## src/rtl/range_seq_pkg.sv

```systemverilog
// rtl/range_seq_pkg.sv - shared state encodings, constants and width helper for range_frame_sequencer
package range_seq_pkg;

  localparam int NIBBLES = 16;

  typedef logic [2:0] state_t;

  localparam state_t ST_IDLE      = 3'd0;
  localparam state_t ST_LOAD_THR  = 3'd1;
  localparam state_t ST_CAPTURE   = 3'd2;
  localparam state_t ST_WAIT_PEAK = 3'd3;
  localparam state_t ST_NEXT      = 3'd4;
  localparam state_t ST_DONE      = 3'd5;

  // Bits needed to index 0..n-1 (at least 1).
  function automatic int cnt_width(input int unsigned n);
    int w;
    w = 1;
    while ((64'd1 << w) < 64'(n)) w++;
    return w;
  endfunction

endpackage

```

## src/rtl/range_seq_watchdog.sv

```systemverilog
// rtl/range_seq_watchdog.sv - WAIT_PEAK cycle counter; expired on the LIMIT-th consecutive enabled cycle
module range_seq_watchdog
  import range_seq_pkg::*;
#(
  parameter int unsigned LIMIT = 1048576
) (
  input  logic aclk,
  input  logic areset,
  input  logic clear,
  input  logic enable,
  output logic expired
);

  localparam int W = cnt_width(LIMIT);

  logic [W-1:0] count;

  assign expired = enable && (count == W'(LIMIT - 1));

  always_ff @(posedge aclk or posedge areset) begin
    if (areset) begin
      count <= '0;
    end else if (clear) begin
      count <= '0;
    end else if (enable && !expired) begin
      count <= count + 1'b1;
    end
  end

endmodule

```

## src/rtl/range_frame_sequencer.sv

```systemverilog
// rtl/range_frame_sequencer.sv - frames ADC samples into FFT_LEN captures and sequences peak reports per chirp
// Optional WAIT_PEAK watchdog enabled by defining RANGE_SEQ_TIMEOUT_EN.
module range_frame_sequencer
  import range_seq_pkg::*;
#(
  parameter int unsigned FFT_LEN        = 8192,
  parameter int unsigned TIMEOUT_CYCLES = 1048576
) (
  input  logic        aclk,
  input  logic        areset,
  input  logic        start,
  input  logic        abort,
  input  logic [31:0] chirp_count_max,
  input  logic [63:0] threshold_i,
  input  logic [63:0] threshold_q,
  input  logic        s_iq_tvalid,
  output logic        m_iq_tvalid,
  output logic        m_iq_tlast,
  output logic        m_iq_first,
  input  logic        m_iq_tready,
  output logic [63:0] counter_id,
  output logic [7:0]  threshold_ctrl_i,
  output logic [7:0]  threshold_ctrl_q,
  input  logic        pk_tvalid,
  input  logic        pk_tlast,
  output logic        pk_tready,
  output logic        busy,
  output logic        done,
  output logic        overrun_err,
  output logic        timeout_err
);

  localparam int CW = cnt_width(FFT_LEN);
  localparam logic [CW-1:0] LAST_IDX = CW'(FFT_LEN - 1);

  state_t        state;
  logic [CW-1:0] sample_cnt;
  logic [31:0]   frame_cnt;
  logic [31:0]   frame_max;
  logic [63:0]   thr_i_q;
  logic [63:0]   thr_q_q;
  logic [3:0]    nib_idx;
  logic          beat;
  logic          pk_last_xfer;
  logic          wd_expired;

  // Gating with areset keeps the sample strobes low for the whole reset pulse.
  assign m_iq_tvalid  = !areset && (state == ST_CAPTURE) && s_iq_tvalid;
  assign m_iq_first   = m_iq_tvalid && (sample_cnt == '0);
  assign m_iq_tlast   = m_iq_tvalid && (sample_cnt == LAST_IDX);
  assign beat         = m_iq_tvalid && m_iq_tready;
  assign pk_tready    = (state == ST_WAIT_PEAK);
  assign pk_last_xfer = pk_tvalid && pk_tready && pk_tlast;
  assign busy         = (state != ST_IDLE);
  assign done         = (state == ST_DONE);

`ifdef RANGE_SEQ_TIMEOUT_EN
  logic timeout_q;

  range_seq_watchdog #(
    .LIMIT (TIMEOUT_CYCLES)
  ) u_watchdog (
    .aclk    (aclk),
    .areset  (areset),
    .clear   (state != ST_WAIT_PEAK),
    .enable  (state == ST_WAIT_PEAK),
    .expired (wd_expired)
  );

  always_ff @(posedge aclk or posedge areset) begin
    if (areset) begin
      timeout_q <= 1'b0;
    end else if (!abort) begin
      if (state == ST_IDLE && start) begin
        timeout_q <= 1'b0;
      end else if (wd_expired && !pk_last_xfer) begin
        timeout_q <= 1'b1;
      end
    end
  end

  assign timeout_err = timeout_q;
`else
  assign wd_expired  = 1'b0;
  assign timeout_err = 1'b0;
`endif

  always_ff @(posedge aclk or posedge areset) begin
    if (areset) begin
      state            <= ST_IDLE;
      sample_cnt       <= '0;
      frame_cnt        <= '0;
      frame_max        <= 32'd1;
      thr_i_q          <= '0;
      thr_q_q          <= '0;
      nib_idx          <= '0;
      counter_id       <= '0;
      threshold_ctrl_i <= '0;
      threshold_ctrl_q <= '0;
      overrun_err      <= 1'b0;
    end else if (abort) begin
      state      <= ST_IDLE;
      sample_cnt <= '0;
    end else begin
      case (state)
        ST_IDLE: begin
          if (start) begin
            state       <= ST_LOAD_THR;
            frame_max   <= (chirp_count_max == 32'd0) ? 32'd1 : chirp_count_max;
            thr_i_q     <= threshold_i;
            thr_q_q     <= threshold_q;
            frame_cnt   <= '0;
            sample_cnt  <= '0;
            nib_idx     <= '0;
            overrun_err <= 1'b0;
          end
        end
        ST_LOAD_THR: begin
          threshold_ctrl_i <= {nib_idx, thr_i_q[{nib_idx, 2'b00} +: 4]};
          threshold_ctrl_q <= {nib_idx, thr_q_q[{nib_idx, 2'b00} +: 4]};
          nib_idx          <= nib_idx + 1'b1;
          if (nib_idx == 4'(NIBBLES - 1)) state <= ST_CAPTURE;
        end
        ST_CAPTURE: begin
          if (beat) begin
            if (sample_cnt == LAST_IDX) begin
              sample_cnt <= '0;
              state      <= ST_WAIT_PEAK;
            end else begin
              sample_cnt <= sample_cnt + 1'b1;
            end
          end else if (s_iq_tvalid && !m_iq_tready) begin
            overrun_err <= 1'b1;
          end
        end
        ST_WAIT_PEAK: begin
          if (pk_last_xfer || wd_expired) state <= ST_NEXT;
        end
        ST_NEXT: begin
          counter_id <= counter_id + 64'd1;
          frame_cnt  <= frame_cnt + 32'd1;
          state      <= (frame_cnt + 32'd1 == frame_max) ? ST_DONE : ST_CAPTURE;
        end
        ST_DONE: begin
          state <= ST_IDLE;
        end
        default: begin
          state <= ST_IDLE;
        end
      endcase
    end
  end

endmodule

```

## config.mk

```make
export PLATFORM = ihp-sg13g2
export DESIGN_NAME = range_frame_sequencer
export DESIGN_NICKNAME = d
export VERILOG_FILES = /design/src/rtl/range_seq_pkg.sv /design/src/rtl/range_seq_watchdog.sv /design/src/rtl/range_frame_sequencer.sv
export SDC_FILE = /design/constraint.sdc
export NUM_CORES = 1
export LEC_CHECK = 0
export BUFFER_PORTS_ARGS = -buffer_cell sg13g2_buf_2
export CELL_PAD_IN_SITES_DETAIL_PLACEMENT = 0
export CELL_PAD_IN_SITES_GLOBAL_PLACEMENT = 1
export CORE_MARGIN = 25
export CORE_UTILIZATION = 25
export CTS_CLUSTER_DIAMETER = 100
export DETAILED_ROUTE_END_ITERATION = 12
export PLACE_DENSITY_LB_ADDON = 0.1
export SLEW_MARGIN = 20
export SYNTH_ARGS = -nofsm -noshare
export SYNTH_HDL_FRONTEND = slang
export SYNTH_SLANG_ARGS = --single-unit
```

## constraint.sdc

```tcl
create_clock -name aclk -period 22.7 [get_ports aclk]
set_input_delay 6.81 -clock aclk [delete_from_list [all_inputs] [get_ports aclk]]
set_output_delay 6.81 -clock aclk [all_outputs]
set_load 0.02 [all_outputs]
```

==> results of run 1 <==
placed cells by master (no fill, tap or decap), types with 3 or more instances in the layout:
cell | netlist | final
nand3b_1 | 5 | 5
o21ai_1 | 87 | 87
a21o_1 | 15 | 15
buf_1 | 77 | 115
or4_1 | 8 | 8
and2_1 | 23 | 23
nand2_1 | 76 | 76
nand4_1 | 38 | 38
and3_1 | 11 | 11
nor3_1 | 18 | 18
inv_1 | 32 | 33
and4_1 | 14 | 14
buf_2 | 9 | 254
xor2_1 | 31 | 31
buf_16 | 0 | 49
nor2b_1 | 8 | 8
or2_1 | 8 | 8
nor4_1 | 19 | 19
a21oi_1 | 26 | 26
nand2b_1 | 16 | 16
nor2_1 | 52 | 52
mux2_1 | 179 | 179
dfrbpq_1 | 289 | 289
nand3_1 | 39 | 39
xnor2_1 | 75 | 75
nor3_2 | 3 | 3
a22oi_1 | 4 | 4
nor4_2 | 4 | 4
mux4_1 | 38 | 38
report_power, final:
part	switching [uW]	internal, uW
Sequential	68.4	903
Clock	164	315
Combinational	136	196
Total	368	1410
cell type report:
class / instances / area share
Clock buffer: 49 / 0.0729
Sequential cell: 289 / 0.464
Timing Repair Buffer: 369 / 0.103
Clock inverter: 3 / 0.000774
Tie cell: 1 / 0.000238
Multi-Input combinational cell: 800 / 0.353
Inverter: 32 / 0.00571
metal layers:
| metal | up-vias | wire length [um] | track usage | share of wire |
|---|---|---|---|---|
| Metal1 | 5227 | - | - | - |
| Metal5 | - | 0 | 0 | 0 |
| Metal4 | 0 | 45 | 0 | 0.00071 |
| Metal3 | 16 | 33000 | 0.113 | 0.52 |
| Metal2 | 4436 | 30300 | 0.124 | 0.48 |
logic make-up after synthesis:
logic type      after synthesis  synth area share
xor+xnor                    106            0.0592
buf+inv                     133            0.0415
simple gates                344             0.125
other cells                   1          0.000279
mux                         217             0.181
compound gates              133            0.0490
flops                       289             0.545
cell usage after synthesis, drive strengths merged:
master	n
o21ai	87
nor2b	9
inv	32
and3	11
tielo	1
dfrbpq	289
mux2	179
xnor2	75
a221oi	1
or3	1
nand3b	5
xor2	31
or4	8
and4	14
and2	23
a21oi	26
nand2	76
nor3	21
nand4	38
a21o	15
nor2	52
nand2b	16
a22oi	4
nand3	39
nor4	23
or2	8
mux4	38
buf	101
critical path, stage by stage:
cell and delay (ns):
buf_2 0.05, nand2_1 0.07, nor4_1 0.26, and3_1 0.21, buf_2 0.11
how the worst max path moves through the flow:
| stage | endpoint | slack (ns) |
|---|---|---|
| after floorplan | m_iq_first | 8.32 |
| after global placement | m_iq_first | 8.41 |
| after detailed placement | m_iq_tlast | 8.38 |
| after CTS | m_iq_tlast | 8.36 |
| after global routing | m_iq_tlast | 8.25 |
| final | m_iq_tlast | 8.37 |
registers in the layout (all words and copies together) (netlist names):
name,cells
overrun_err,1
nib_idx,4
thr_q_q,64
frame_cnt,32
frame_max,32
counter_id,64
state,3
threshold_ctrl_i,8
sample_cnt,13
threshold_ctrl_q,4
thr_i_q,64
through the flow:
| stage | instance area [um2] | util | total power, uW | cells |
|---|---|---|---|---|
| global placement | 28200 | 0.277 | 1320 | 1491 |
| global route | 30500 | 0.299 | 1860 | 1543 |
| floorplan | 26000 | - | 1220 | 1223 |
| finish | 30500 | 0.299 | 1790 | 1543 |
| CTS | 30500 | 0.299 | 1810 | 1543 |
| detailed placement | 28200 | 0.277 | 1320 | 1491 |
==> results_dict.tcl, run 1 <==
set metrics [dict create \
    reg2reg_depth 8 \
    fin_ws_ns 8.37 \
    io_pins 256 \
    hold_start "counter_id[63]" \
    syn_nets 1391 \
    yosys-top-cells-area "dfrbpq_1 54%, mux2_1 12%, mux4_1 5.6%" \
    drc 0 \
    end_kind "output port" \
    worstMarginPinSlew_ns 0.544 \
    hold_depth 1 \
    finalHoldViolations 0 \
    clkTransAtPathRegs_ns 0.02 \
    min_period_ns 14.33 \
    synth_area_per_cell_um2 21.3 \
    ys_seq_elements 289 \
    vias_per_cell 6.27 \
    die-area_um2 139000 \
    tapcell.inserted 0 \
    r2r_end "counter_id[59]" \
    cts_buffers 46 \
    routedWlPerCell_um 41.0 \
    synth_top_area_share 0.545 \
    power_density_nw_per_um2 58.6 \
    n_antenna_cell 0 \
    holdCritPathClass "reg -> reg" \
    cts_num_sinks 289 \
    wirelength_um 63300 \
    nets 1707 \
    syn_area_um2 26000 \
    reg2reg_setup_slack_ns 20.07 \
    cap_violations 0 \
    hpwl_um 50700 \
    first_iter_violations 333 \
    rsz0062_at_grt "false" \
    fp.dieH_um 372 \
    hold_end "counter_id[63]" \
    setup-violations-final 0 \
    yosysWarnings 1 \
    finalSetupTns_ns 0 \
    multi_input_area_um2 10800 \
    ys_types 34 \
    grt_pass1_vias 11000 \
    status "completed" \
    worstPathMaxFanout 4 \
    port_buffers 254 \
    relSlewSlack 0.783 \
    crit_arrival_ns 7.52 \
    drv_fanout 0 \
    grt_max_degree 9 \
    track_usage 0.0591 \
    startpoint "s_iq_tvalid" \
    post-route-period-util 0.631 \
    synth.largest_area_cell "dfrbpq_1" \
    cp-start-kind "input pin" \
    final_antenna_net_count 0 \
    cts_tree "done" \
    grt_pass1_wl_um 90500 \
    worstSetupPathType "in -> out" \
    worst_ep_required_time_ns 15.89 \
    skew_ns 0.00957 \
    finalMaxSlewViolations 0 \
    seqCellArea_um2 14200 \
    coreArea_um2 102000 \
    area_growth_pct 17.2 \
    start_util 0.255 \
    fmax_mhz 69.8 \
    antenna_found_initial 0 \
    rows 84 \
    cts_setup_buffers 0 \
    ctsResizeCount 0 \
    h-tree-depth 3 \
    fillCellCount 6686 \
    num_vias 9679 \
    regToRegStartpoint "state[1]" \
    synth_cells 1223 \
    place.gp.congestion 0.556 \
    drive_above_1_share 0.203 \
    peakVddDrop_mv 0.745 \
    clockBufferDepth 3 \
    ys_seq_area_frac 0.545 \
    cts_hold_repair.buffers 0 \
    p_leak_uw 4.66 \
    hold_ws_ns 0.282 \
    die_x_um 372 \
    gr-total-overflow 0 \
    dp_slack_ns 8.38 \
    drt-pass1-iter-count 4 \
    root_buffer "buf_16" \
    insertion_delay_ns 0.28 \
]
Note: power is estimated with default switching activity, not from simulation.
==> run 2, diff against run 1 <==
- clock period: 22.7 -> 13.8 ns (I/O delays scaled with it)
==> results_dict.tcl, run 2 (synthesis results as in run 1) <==
set metrics [dict create \
    holdCritPathClass "reg -> reg" \
    first_iter_violations 332 \
    relSlewSlack 0.814 \
    grt_max_degree 9 \
    num_vias 9771 \
    finalHoldViolations 0 \
    ctsResizeCount 0 \
    peakVddDrop_mv 0.909 \
    slowest_delay_ns 0.29 \
    reg_top3 "counter_id (64), thr_i_q (64), thr_q_q (64)" \
    fin_ws_ns 4.78 \
    cts_setup_buffers 0 \
    cap_violations 0 \
    startpoint "s_iq_tvalid" \
    skew_ns 0.00854 \
    finalMaxSlewViolations 0 \
    grt_pass1_wl_um 89600 \
    io_pins 256 \
    routedWlPerCell_um 40.7 \
    gr-total-overflow 0 \
    worstSetupPathType "in -> out" \
    start_util 0.255 \
    cp-start-kind "input pin" \
    critPathSlowestCell "nor4_1" \
    area_growth_pct 17.3 \
    cts_hold_repair.buffers 0 \
    die-area_um2 139000 \
    rows 84 \
    finalNonFillerCells 1546 \
    crit_top_cell "buf_2" \
    clkTransAtPathRegs_ns 0.02 \
    status "completed" \
    final_common_cell "dfrbpq_1" \
    finalSetupTns_ns 0 \
    dp.cells 1491 \
    min_period_ns 9.02 \
    root_buffer "buf_16" \
    drc 0 \
    insertion_delay_ns 0.28 \
    hold_ws_ns 0.277 \
    worst_ep_required_time_ns 9.66 \
    cts_tree "done" \
    antenna_found_initial 0 \
    crit_arrival_ns 4.88 \
    drive_above_1_share 0.202 \
    port_buffers 254 \
    hpwl_um 50300 \
    dp_slack_ns 4.78 \
    crit_family "simple AND/OR/NAND/NOR gates" \
    post-route-period-util 0.654 \
    power_density_nw_per_um2 96.5 \
    p_total_uw 2940 \
    tapcell.inserted 0 \
    track_usage 0.0585 \
    coreArea_um2 102000 \
    end_kind "output port" \
    rsz0062_at_grt "false" \
    wirelength_um 63000 \
    mostFrequentLayoutCells "289 x dfrbpq_1, 254 x buf_2, 179 x mux2_1" \
    drt-pass1-iter-count 4 \
    grt_pass1_vias 11100 \
    place.gp.congestion 0.556 \
    p_leak_uw 4.66 \
    worstMarginPinSlew_ns 0.468 \
    critical_path.cell_chain "buf_2 > nand2_1 > nor4_1 > and4_1 > buf_2" \
    regToRegStartpoint "state[1]" \
    nets 1707 \
    vias_per_cell 6.32 \
    fp.dieH_um 372 \
    clockBufferDepth 3 \
    cts_num_sinks 289 \
    h-tree-depth 3 \
    worstPathMaxFanout 4 \
    setup-violations-final 0 \
    final_antenna_net_count 0 \
    drv_fanout 0 \
    fmax_mhz 111 \
    hold_start "counter_id[63]" \
    path_buf_inv 2 \
    n_antenna_cell 0 \
    cts_buffers 46 \
    die_x_um 372 \
]
run 2: through the flow:
stage,utilization,instance area [um2]
floorplan,-,26000
global placement,0.277,28200
detailed placement,0.277,28200
CTS,0.299,30500
global route,0.299,30500
finish,0.299,30500
run 2: metal layers:
metal,vias up,share of wire,routed length (um),GRT usage
Metal1,5232,-,-,-
Metal2,4497,0.47,29800,0.121
Metal3,42,0.52,32900,0.112
Metal4,0,0.0030,187,0.000335
Metal5,-,0,0,0
run 2: report_power, final:
group          total (uW)  switching [uW]  internal, uW
sequential           1600             112          1490
combinational         551             228           323
clock                 794             272           518
run 2: path summary, 6_finish.rpt:
path	end	slack [ns]	cells after the start
worst min-delay path	counter_id[63]	0.28	1
min in group asynchronous	thr_q_q[12]	4.33	3
worst max register to register	thr_i_q[18]	11.00	10
max in group asynchronous	counter_id[14]	7.73	10
worst min register to register	counter_id[63]	0.28	1
worst max-delay path	m_iq_first	4.78	5
run 2: area by class of cell:
class / instances / area (um2)
timing repair buffer: 369 / 3140
sequential: 289 / 14200
tie: 1 / 7.26
multi-input combinational: 800 / 10800
clock inverter: 6 / 34.5
inverter: 32 / 174
fill: 6683 / 71600
clock buffer: 49 / 2220
==> run 3, diff against run 2 <==
- clock period: 13.8 -> 8 ns (I/O delays scaled with it)
==> results_dict.tcl, run 3 (synthesis results as in run 1) <==
set metrics [dict create \
    wirelength_um 63700 \
    antenna_found_initial 0 \
    finalMaxSlewViolations 0 \
    crit_arrival_ns 3.17 \
    dp_slack_ns 2.44 \
    finalNonFillerCells 1546 \
    drt-pass1-iter-count 4 \
    drc 0 \
    num_vias 9869 \
    cts_tree "done" \
    h-tree-depth 3 \
    cts_hold_repair.buffers 0 \
    coreArea_um2 102000 \
    holdCritPathClass "reg -> reg" \
    cts_num_sinks 289 \
    tapcell.inserted 0 \
    root_buffer "buf_16" \
    post-route-period-util 0.696 \
    hold_ws_ns 0.284 \
    nets 1708 \
    grt_pass1_vias 11300 \
    grt_max_degree 9 \
    fmax_mhz 180 \
    power_density_nw_per_um2 167 \
    end_kind "output port" \
    setup-violations-final 0 \
    hpwl_um 50900 \
    n_antenna_cell 0 \
    finalSetupTns_ns 0 \
    cp-start-kind "input pin" \
    fp.dieH_um 372 \
    mostFrequentLayoutCells "289 x dfrbpq_1, 254 x buf_2, 179 x mux2_1" \
    final_common_cell "dfrbpq_1" \
    relSlewSlack 0.787 \
    die-area_um2 139000 \
    rsz0062_at_grt "false" \
    port_buffers 254 \
    vias_per_cell 6.38 \
    drv_fanout 0 \
    drive_above_1_share 0.204 \
    die_x_um 372 \
    utilization 0.299 \
    gr-total-overflow 0 \
    fin_ws_ns 2.43 \
    p_leak_uw 4.67 \
    routedWlPerCell_um 41.2 \
    peakVddDrop_mv 1.39 \
    min_period_ns 5.57 \
    reg_top3 "counter_id (64), thr_i_q (64), thr_q_q (64)" \
    start_util 0.255 \
    clockBufferDepth 3 \
    finalHoldViolations 0 \
    worstMarginPinSlew_ns 0.534 \
    rows 84 \
    worstSetupPathType "in -> out" \
    area_growth_pct 17.4 \
    track_usage 0.0595 \
    ctsResizeCount 0 \
    cap_violations 0 \
    final_antenna_net_count 0 \
    worst_ep_required_time_ns 5.60 \
    status "completed" \
    first_iter_violations 348 \
    skew_ns 0.00782 \
    clkTransAtPathRegs_ns 0.02 \
    grt_pass1_wl_um 91600 \
    place.gp.congestion 0.561 \
    io_pins 256 \
    cts_buffers 47 \
    insertion_delay_ns 0.28 \
    cts_setup_buffers 0 \
    dp.cells 1491 \
    worstPathMaxFanout 4 \
]
==> run 3: cell count changes in the layout (fill, tap and decap cells not counted), sizes merged <==
cell,previous run,this run
buf,418,420
inv,38,36
==> run 3: worst paths after layout <==
path | from | slack (ns) | endpoint | cells past startpoint
max | s_iq_tvalid | 2.43 | m_iq_tlast | 5
min | counter_id[63] | 0.28 | counter_id[63] | 1
max reg2reg | state[1] | 5.43 | counter_id[59] | 8
min reg2reg | counter_id[63] | 0.28 | counter_id[63] | 1
max in group asynchronous | areset | 4.06 | counter_id[38] | 8
min in group asynchronous | areset | 2.50 | thr_q_q[4] | 2
==> run 3: worst max-delay path, stage by stage <==
cell and delay [ns]:
buf_2 0.06, nand2_1 0.06, nor4_1 0.31, and3_1 0.22, buf_2 0.12
==> run 3: stage by stage <==
| stage | area, um2 | power, uW |
|---|---|---|
| final | 30500 | 5090 |
| after global routing | 30500 | 5310 |
| after CTS | 30500 | 5150 |
| after detailed placement | 28200 | 3750 |
| after global placement | 28200 | 3750 |
| after floorplan | 26000 | 3460 |
==> run 3: cell type report <==
class                      count  area (um2)
multi-input combinational    800       10800
tie                            1        7.26
inverter                      32         174
clock inverter                 4        30.8
sequential                   289       14200
timing repair buffer         369        3140
clock buffer                  51        2270
fill                        6654       71600
==> run 3: per-layer routing <==
| metal | routed length (um) | share of wire | up-vias | GRT usage |
|---|---|---|---|---|
| Metal1 | - | - | 5233 | - |
| Metal2 | 29900 | 0.47 | 4607 | 0.124 |
| Metal3 | 33600 | 0.53 | 29 | 0.115 |
| Metal4 | 146 | 0.0023 | 0 | 0 |
| Metal5 | 0 | 0 | - | 0 |
==> run 3: power breakdown <==
group	switching, uW	total (uW)	internal, uW
Combinational	392	949	556
Clock	467	1380	912
Sequential	193	2760	2560
Total	1050	5090	4030
